[config.mk]
export PLATFORM = ihp-sg13g2
export DESIGN_NAME = adc_interleave_seq
export DESIGN_NICKNAME = d
export VERILOG_FILES = /design/src/rtl/adc_interleave_seq.sv
export SDC_FILE = /design/constraint.sdc
export NUM_CORES = 1
export LEC_CHECK = 0
export BUFFER_PORTS_ARGS = -buffer_cell sg13g2_buf_2
export CAP_MARGIN = 20
export CORE_ASPECT_RATIO = 1.2
export CORE_MARGIN = 30
export CORE_UTILIZATION = 47
export DETAILED_ROUTE_END_ITERATION = 10
export GPL_ROUTABILITY_DRIVEN = 0
export HOLD_SLACK_MARGIN = 0.08
export PLACE_DENSITY = 0.8
export SYNTH_ARGS = -nofsm -noshare
export SYNTH_HDL_FRONTEND = slang
export SYNTH_SLANG_ARGS = --single-unit
[constraint.sdc]
create_clock -name clk -period 4.3 [get_ports clk]
set_input_delay 0.215 -clock clk [delete_from_list [all_inputs] [get_ports clk]]
set_output_delay 0.215 -clock clk [all_outputs]
set_load 0.05 [all_outputs]
[src/rtl/adc_interleave_seq.sv]
// Interleaved-ADC channel sequencer: picks one of NUM_CH converter words per accepted
// strobe (manual select or round-robin over an enable mask) into a single output register.
module adc_interleave_seq #(
   parameter int NUM_CH = 16,
   parameter int DATA_W = 32,
   localparam int SEL_W = $clog2(NUM_CH)
) (
   input  logic                       clk,
   input  logic                       GlobalReset_n,
   input  logic [NUM_CH*DATA_W-1:0]   x_adc_bus,
   input  logic                       in_valid,
   output logic                       in_ready,
   input  logic                       mode,
   input  logic [SEL_W-1:0]           x_adc_select,
   input  logic [NUM_CH-1:0]          ch_enable,
   input  logic                       restart,
   output logic [DATA_W-1:0]          x_adc,
   output logic [SEL_W-1:0]           x_adc_ch,
   output logic                       x_adc_valid,
   input  logic                       x_adc_ready,
   output logic                       seq_wrap,
   output logic                       sel_err
);

   logic [SEL_W-1:0]  seq_ptr;
   logic [SEL_W-1:0]  auto_sel;
   logic              auto_hit;
   logic [SEL_W-1:0]  nxt_ptr;
   logic              nxt_hit;
   logic [SEL_W-1:0]  low_ptr;
   logic [SEL_W-1:0]  man_sel;
   logic              man_in_range;
   logic              man_en;
   logic [SEL_W-1:0]  sel;
   logic [DATA_W-1:0] sel_data;
   logic              sel_err_d;
   logic              seq_wrap_d;
   logic              mask_empty;
   logic              accept;

   function automatic logic [SEL_W-1:0] wrap_idx(input int v);
      return SEL_W'(v % NUM_CH);
   endfunction

   assign mask_empty = (ch_enable == '0);
   assign in_ready   = (!x_adc_valid || x_adc_ready) && !(mode && mask_empty);
   assign accept     = in_valid && in_ready;

   // First enabled channel at or after seq_ptr, circular.
   always_comb begin
      auto_sel = '0;
      auto_hit = 1'b0;
      for (int i = 0; i < NUM_CH; i++) begin
         if (!auto_hit && ch_enable[wrap_idx(int'(seq_ptr) + i)]) begin
            auto_sel = wrap_idx(int'(seq_ptr) + i);
            auto_hit = 1'b1;
         end
      end
   end

   // First enabled channel strictly after auto_sel; offset NUM_CH lands back on auto_sel.
   always_comb begin
      nxt_ptr = auto_sel;
      nxt_hit = 1'b0;
      for (int i = 1; i <= NUM_CH; i++) begin
         if (!nxt_hit && ch_enable[wrap_idx(int'(auto_sel) + i)]) begin
            nxt_ptr = wrap_idx(int'(auto_sel) + i);
            nxt_hit = 1'b1;
         end
      end
   end

   always_comb begin
      low_ptr = '0;
      for (int k = NUM_CH - 1; k >= 0; k--) begin
         if (ch_enable[k]) low_ptr = SEL_W'(k);
      end
   end

   // Range check by matching against real channels, so non-power-of-two NUM_CH works.
   always_comb begin
      man_in_range = 1'b0;
      man_en       = 1'b0;
      for (int k = 0; k < NUM_CH; k++) begin
         if (x_adc_select == SEL_W'(k)) begin
            man_in_range = 1'b1;
            man_en       = ch_enable[k];
         end
      end
      man_sel = man_in_range ? x_adc_select : '0;
   end

   always_comb begin
      sel        = mode ? auto_sel : man_sel;
      sel_err_d  = mode ? 1'b0 : (!man_in_range || !man_en);
      seq_wrap_d = mode ? (nxt_ptr <= auto_sel) : 1'b0;
      sel_data   = '0;
      for (int k = 0; k < NUM_CH; k++) begin
         if (sel == SEL_W'(k)) sel_data = x_adc_bus[k*DATA_W +: DATA_W];
      end
   end

   always_ff @(posedge clk or negedge GlobalReset_n) begin
      if (!GlobalReset_n) begin
         x_adc       <= '0;
         x_adc_ch    <= '0;
         x_adc_valid <= 1'b0;
         seq_wrap    <= 1'b0;
         sel_err     <= 1'b0;
         seq_ptr     <= '0;
      end else begin
         if (accept) begin
            x_adc       <= sel_data;
            x_adc_ch    <= sel;
            sel_err     <= sel_err_d;
            seq_wrap    <= seq_wrap_d;
            x_adc_valid <= 1'b1;
         end else if (x_adc_ready) begin
            x_adc_valid <= 1'b0;
         end
         // restart overrides the pointer advance of a coincident auto accept
         if (restart) begin
            seq_ptr <= low_ptr;
         end else if (accept && mode) begin
            seq_ptr <= nxt_ptr;
         end
      end
   end

endmodule

==> metrics.yaml, run 1 <==
final_net_count: 2742
num_rows: 60
place_inst: 2123
tritoncts: "built"
routed_wl_mm: 109
grt_max_degree: 9
drv_fanout: 0
grt_use_total_pct: 18.4
worst_pin_slew_ps: 505
vias_per_cell: 7.80
r2r-end: "seq_ptr[1]$_DFFE_PN0P_"
synth_cell_types: 37
overflow: 0
dr.pass1.iters: 5
initial_core_util_pct: 47.6
ys_warn_count: 1
fp.dieH_um: 289
n_tap_cell: 0
drive_gt1_share_pct: 32.7
setup_violations: 0
worstPathArrival_ps: 4340
grt_pass1_vias: 15320
portBuffers: 577
crit_slowest_cell: "or4_1"
cp-start-kind: "register"
clk_latency_ps: 190
ys_ff_latch: 43
cts_sinks: 43
status: "completed"
hold_depth: 3
cts_max_level: 3
cp.required_ps: 4340
finalMaxSlewViolations: 0
clockBufferDepth: 2
die_w_um: 251
reg2reg_from: "seq_ptr[1]$_DFFE_PN0P_"
vias: 17216
syn2layout_area_growth_pct: 30.2
syn_nets: 2037
layout_commonest_cell: "buf_2"
hold_viol: 0
path_max_fanout: 6
slew-limit-headroom_pct: 79.9
clkTransAtPathRegs_ps: 40
cts_inserted_buffers: 9
seq_area_frac_synth_pct: 10.3
critPathCaptureType: "register"
fmax_mhz: 233
r2r_cells: 26
hold_buffers: 0
grt_pass1_wl_mm: 141
core_um2: 43100
path_class: "register to register"
layout_common_cells: "buf_2 (628), buf_1 (271), a22oi_1 (168)"
synth_area_um2: 20500
hpwl_mm: 95.5
setup_tns_ps: 0
ios: 578
min_period_ps: 4300
maxCapViolations: 0
drt_iter0_drc: 2046
ff2ff_setup_slack_ps: 2
die_area_um2: 72400
skew_ps: 7.04
cts-root-buf: "buf_8"
route.detailed.drc: 0
antenna_found_initial: 1
hold_start: "x_adc_ready"
ant_nets: 0
syn_inst: 1499
stdcell_count: 2208
hold_path_class: "input port to register"
min_to: "x_adc_valid$_DFFE_PN0P_"
wl_per_cell_um: 49.2
fin_crit_sh_pct: 100
slowest_delay_ps: 290
syn_area_per_cell_um2: 13.7
## cell usage after synthesis (all sizes together)
library cell,instances,area [µm²]
dfrbpq,43,2110
inv,44,241
nor2,112,816
o21ai,69,626
buf,239,2470
nand2,100,729
a21o,28,356
a22oi,168,1820
xnor2,22,319
or4,3,43.5
nand2b,17,154
nor4,17,229
mux4,92,3510
nand3,46,417
or3,8,102
mux2,174,3160
a21oi,76,700
nand3b,9,114
and3,10,127
and4,8,116
nand4,47,512
nor2b,21,191
nor3,38,352
a221oi,58,842
or2,14,127
and2,36,327
## how the worst max path moves through the flow
stage / from / endpoint / depth (start not counted) / slack, ps
CTS: seq_ptr[1]$_DFFE_PN0P_ / seq_wrap$_DFFE_PN0P_ / 25 / 20
floorplan: seq_ptr[1]$_DFFE_PN0P_ / seq_wrap$_DFFE_PN0P_ / 34 / 130
global placement: seq_ptr[1]$_DFFE_PN0P_ / seq_ptr[1]$_DFFE_PN0P_ / 26 / 90
detailed placement: seq_ptr[1]$_DFFE_PN0P_ / seq_wrap$_DFFE_PN0P_ / 25 / -100
finish: seq_ptr[1]$_DFFE_PN0P_ / seq_ptr[1]$_DFFE_PN0P_ / 26 / 2
global route: seq_ptr[1]$_DFFE_PN0P_ / seq_ptr[1]$_DFFE_PN0P_ / 26 / -140
## metal layers
metal	vias up	track usage, %	routed length [µm]
Metal1	7196	-	-
Metal2	8012	40.2	42700
Metal3	1845	28.0	46100
Metal4	163	5.56	17600
Metal5	-	1.16	2350
## critical path, delay by kind of cell (launching register included)
family	cells	cell delay, ps
xor+xnor	2	340
flops	1	240
buf+inv	7	800
simple gates	8	1490
mux	1	260
compound gates	8	1030
## cells by family (layout without fill, tap and decap cells)
kind of cell,Yosys count,count (layout),synth area share (%)
AO/OA/AOI/OAI,399,399,21.2
other,0,1,0
XOR/XNOR,22,22,1.56
buffers and inverters,283,991,13.2
AND/OR/NAND/NOR,486,486,21.2
flip-flops,43,43,10.3
multiplexers,266,266,32.5
## flip-flops by register name, indices dropped and copies added (netlist names)
signal	count
x_adc	32
seq_ptr	4
x_adc_ch	4
sel_err	1
seq_wrap	1
x_adc_valid	1
## through the flow
step / area, µm² / hold WS (ps) / util [%] / setup WS, ps
global placement: 25600 / 273 / 59.3 / 91.2
floorplan: 20500 / 312 / - / 132
detailed placement: 25600 / 277 / 59.3 / -105
finish: 26700 / 232 / 62.0 / 1.53
CTS: 25900 / 205 / 60.2 / 16.9
global route: 26700 / 211 / 62.0 / -139
## area by class of cell
class / count / area (µm²)
fillers: 2278 / 16400
multi-input cells: 1173 / 15800
repair buffers: 933 / 8320
flip-flops and latches: 43 / 2110
inverters: 44 / 243
clock buffers: 9 / 212
clock inverters: 5 / 27.2
diodes: 1 / 5.44
## what timing repair did
action                     in CTS  in global routing
setup endpoints to repair       5                 22
gates resized for setup        12                 82
pin swaps                       5                 50
setup buffers                   9                 61
Power of run 1 is left out: the tool's default activity adds up to more than one toggle a clock period on the data nets, which glitch-free logic cannot reach.
==> inputs of run 2 (changes only) <==
Settings changed: RECOVER_POWER from default to 50.
==> metrics.yaml, run 2 (synthesized netlist as in run 1, its figures left out) <==
n_tap_cell: 0
r2r-end: "seq_ptr[1]$_DFFE_PN0P_"
status: "completed"
min_period_ps: 4290
wl_metal3_mm: 45.9
drv_fanout: 0
fmax_mhz: 233
dr.pass1.iters: 6
hold_depth: 3
initial_core_util_pct: 47.6
worst_pin_slew_ps: 517
slew-limit-headroom_pct: 79.4
fin_crit_sh_pct: 99.8
dp_slack_ps: -105
die_w_um: 251
worstPathArrival_ps: 4330
cp.required_ps: 4340
grt_use_total_pct: 18.4
clockBufferDepth: 2
r2r_cells: 27
maxCapViolations: 0
cts-root-buf: "buf_8"
drive_gt1_share_pct: 31.4
ff2ff_setup_slack_ps: 9
hold_viol: 0
clkTransAtPathRegs_ps: 40
ant_nets: 0
skew_ps: 8.35
hold_start: "x_adc_ready"
wl_metal2_mm: 42.9
top_register: "x_adc"
num_rows: 60
path_class: "register to register"
hold_buffers: 0
route.detailed.drc: 0
portBuffers: 577
vias: 17259
final_net_count: 2742
hold_path_class: "input port to register"
overflow: 0
min_to: "x_adc_valid$_DFFE_PN0P_"
drt_iter0_drc: 2148
setup_tns_ps: 0
path_max_fanout: 8
vias_per_cell: 7.82
nFillCells: 2293
grt_max_degree: 9
largest_reg_flops: 32
cts_inserted_buffers: 9
worst_slack_ps: 9.43
grt_pass1_wl_mm: 141
grt_pass1_vias: 15320
cts_max_level: 3
core_um2: 43100
hold_slack_ps: 231
setup_violations: 0
layout_common_cells: "buf_2 (601), buf_1 (298), a22oi_1 (168)"
die_area_um2: 72400
ios: 578
finalMaxSlewViolations: 0
critPathLaunch: "seq_ptr[1]$_DFFE_PN0P_"
routed_wl_mm: 109
reg2reg_from: "seq_ptr[1]$_DFFE_PN0P_"
clk_latency_ps: 190
layout_commonest_cell: "buf_2"
dr_wl_metal4_mm: 17.4
cts_sinks: 43
critPathCaptureType: "register"
fp.dieH_um: 289
cp-start-kind: "register"
reg_top3: "x_adc (32), seq_ptr (4), x_adc_ch (4)"
hpwl_mm: 95.5
syn2layout_area_growth_pct: 30.0
tritoncts: "built"
wl_per_cell_um: 49.2
antenna_found_initial: 1
[run 2: changes by cell type in the layout (fill, tap and decap cells not counted)]
cell and change:
buf_1 +27, buf_2 -27
[run 2: what timing repair did]
action,4_1_cts,5_1_grt
cloned,0,0
setup buffers,9,61
endpoints found under the setup margin,5,22
resized for setup,12,82
pin swaps,5,50
[run 2: layout make-up]
| class | count | area (µm²) | area share (%) |
|---|---|---|---|
| antenna | 1 | 5.44 | 0.0204 |
| clock inverter | 5 | 27.2 | 0.102 |
| multi-input combinational | 1173 | 15800 | 59.2 |
| timing repair buffer | 933 | 8270 | 31.0 |
| inverter | 44 | 243 | 0.912 |
| sequential | 43 | 2110 | 7.91 |
| clock buffer | 9 | 212 | 0.796 |
[run 2: how the worst max path moves through the flow]
stage | slack (ps) | to
after detailed placement | -100 | seq_wrap$_DFFE_PN0P_
after CTS | 20 | seq_wrap$_DFFE_PN0P_
after global routing | -140 | seq_ptr[1]$_DFFE_PN0P_
final | 9 | seq_ptr[1]$_DFFE_PN0P_
after floorplan | 130 | seq_wrap$_DFFE_PN0P_
after global placement | 90 | seq_ptr[1]$_DFFE_PN0P_
[run 2: layer usage]
metal,track usage [%],share of wire [%]
Metal2,40.2,39
Metal3,28.0,42
Metal4,5.56,16
Metal5,1.16,2.3
[run 2: per-stage QoR]
step | cells | area, µm² | utilization [%]
floorplan | 1499 | 20500 | -
global placement | 2121 | 25600 | 59.3
detailed placement | 2123 | 25600 | 59.3
CTS | 2146 | 25900 | 60.2
global route | 2208 | 26700 | 61.9
finish | 2208 | 26700 | 61.9
[run 2: critical path: stages, from the launching register on]
cell and delay (ps):
dfrbpq_2 240, buf_8 110, buf_4 110, xnor2_1 160, mux2_1 220, mux2_2 170, or3_1 170, buf_2 110
or4_1 220, a21o_2 160, nand4_1 70, nand3_1 170, buf_2 160, buf_2 100, a21oi_2 120, xnor2_1 220
a21oi_1 130, buf_1 140, or4_1 290, nor4_1 230, a221oi_1 100, a22oi_1 190, inv_1 60, a21o_1 120
a21oi_1 100, nor3_2 70, buf_1 70, o21ai_1 130
Power of run 2 is left out for the same reason.
==> inputs of run 3 (changes only) <==
Settings changed: BUFFER_PORTS_ARGS -buffer_cell sg13g2_buf_2 to -buffer_cell sg13g2_buf_4.
==> metrics.yaml, run 3 (synthesized netlist as in run 1, its figures left out) <==
hold_path_class: "input port to register"
fp.dieH_um: 289
maxCapViolations: 0
hold_buffers: 0
setup_violations: 1
cp.required_ps: 4360
drv_fanout: 0
overflow: 0
n_tap_cell: 0
cts_sinks: 43
grt_pass1_wl_mm: 145
reg_top3: "x_adc (32), seq_ptr (4), x_adc_ch (4)"
cp-start-kind: "register"
worst_slack_ps: -14.1
grt_pass1_vias: 15236
tritoncts: "built"
portBuffers: 577
initial_core_util_pct: 47.6
path_class: "register to register"
clkTransAtPathRegs_ps: 30
r2r-end: "seq_wrap$_DFFE_PN0P_"
wl_per_cell_um: 50.8
cts_inserted_buffers: 9
hold_start: "x_adc_ready"
worst_pin_slew_ps: 471
top_register: "x_adc"
slew-limit-headroom_pct: 81.2
skew_ps: 3.08
ant_nets: 0
hold_depth: 3
min_period_ps: 4310
multi_input_area_um2: 15800
layout_common_cells: "buf_4 (566), buf_1 (293), mux2_1 (168), a22oi_1 (168), nor2_1 (109)"
violations: "setup timing"
routed_wl_mm: 112
hold_viol: 0
seq_area_um2: 2110
grt_max_degree: 9
layout_commonest_cell: "buf_4"
worstPathArrival_ps: 4380
dp_slack_ps: -175
critPathCaptureType: "register"
reg2reg_from: "seq_ptr[1]$_DFFE_PN0P_"
ff2ff_setup_slack_ps: -10
dr.pass1.iters: 6
antenna_found_initial: 1
setup_tns_ps: -14.1
num_rows: 60
path_max_fanout: 8
r2r_cells: 27
min_to: "x_adc_valid$_DFFE_PN0P_"
vias: 17197
route.detailed.drc: 0
clockBufferDepth: 2
die_area_um2: 72400
die_w_um: 251
cts-root-buf: "buf_8"
finalMaxSlewViolations: 0
final_net_count: 2739
syn2layout_area_growth_pct: 44.4
fmax_mhz: 232
largest_reg_flops: 32
status: "complete, but fails checks"
clk_latency_ps: 180
ios: 578
vias_per_cell: 7.80
grt_use_total_pct: 19.1
hpwl_mm: 99.4
cts_max_level: 3
drive_gt1_share_pct: 31.3
fin_crit_sh_pct: 100
drt_iter0_drc: 1728
nFillCells: 2137
core_um2: 43100
## run 3: cell types whose count changed in the layout (fill, tap and decap cells not counted), sizes merged
cell / before / now
dlygate4sd2: 0 / 1
buf: 942 / 938
## run 3: layout make-up
class	instances	share of cell area (%)
clock buffers	9	0.717
diodes	1	0.0184
multi-input cells	1173	53.3
repair buffers	930	37.9
inverters	44	0.821
flip-flops and latches	43	7.13
clock inverters	5	0.0919
## run 3: routing by layer
metal   part of all wire, %  global-route usage [%]  wire [µm]  up-vias
Metal5                  1.6                   0.794       1830        -
Metal3                   43                    29.0      47900     1683
Metal1                    -                       -          -     7198
Metal2                   41                    43.8      46200     8186
Metal4                   14                    4.32      16100      130
## run 3: worst max path at each step
stage	start	endpoint	slack, ps	cells after the start
6_report	seq_ptr[1]$_DFFE_PN0P_	seq_wrap$_DFFE_PN0P_	-10	27
5_1_grt	seq_ptr[2]$_DFFE_PN0P_	seq_wrap$_DFFE_PN0P_	-140	27
4_1_cts	seq_ptr[1]$_DFFE_PN0P_	seq_wrap$_DFFE_PN0P_	5	27
3_5_place_dp	seq_ptr[0]$_DFFE_PN0P_	seq_wrap$_DFFE_PN0P_	-180	26
3_3_place_gp	seq_ptr[1]$_DFFE_PN0P_	seq_wrap$_DFFE_PN0P_	-40	25
2_1_floorplan	seq_ptr[1]$_DFFE_PN0P_	seq_wrap$_DFFE_PN0P_	130	34
## run 3: stage by stage
stage	util, %	cell area, µm²	hold WS [ps]	instances
final	68.7	29600	252	2205
after global routing	68.7	29600	234	2205
after CTS	67.5	29100	222	2147
after detailed placement	66.7	28700	279	2123
after global placement	66.7	28700	276	2123
after floorplan	-	20500	312	1499
## run 3: worst max-delay path: stages, from the launching register on
cell      delay [ps]
dfrbpq_2         250
buf_8            120
mux2_1           220
mux4_1           270
buf_1            110
mux2_1           150
or2_1            140
nor4_2           130
buf_2            140
nand4_1          200
buf_1            120
nand4_1           70
nand3_1          150
a221oi_1         200
xnor2_1          210
buf_4            170
mux4_1           260
nor2_2            80
and4_2           250
buf_8            110
and2_2           130
a22oi_1           90
a221oi_1         130
buf_1            130
a21oi_1           70
or3_1            160
a21oi_2           70
o21ai_1           50
## run 3: repair_timing
item	in CTS	in global routing
endpoints found under the setup margin	6	8
setup buffers	10	57
pin swaps	9	41
gates resized for setup	11	72
Power of run 3 is left out for the same reason.
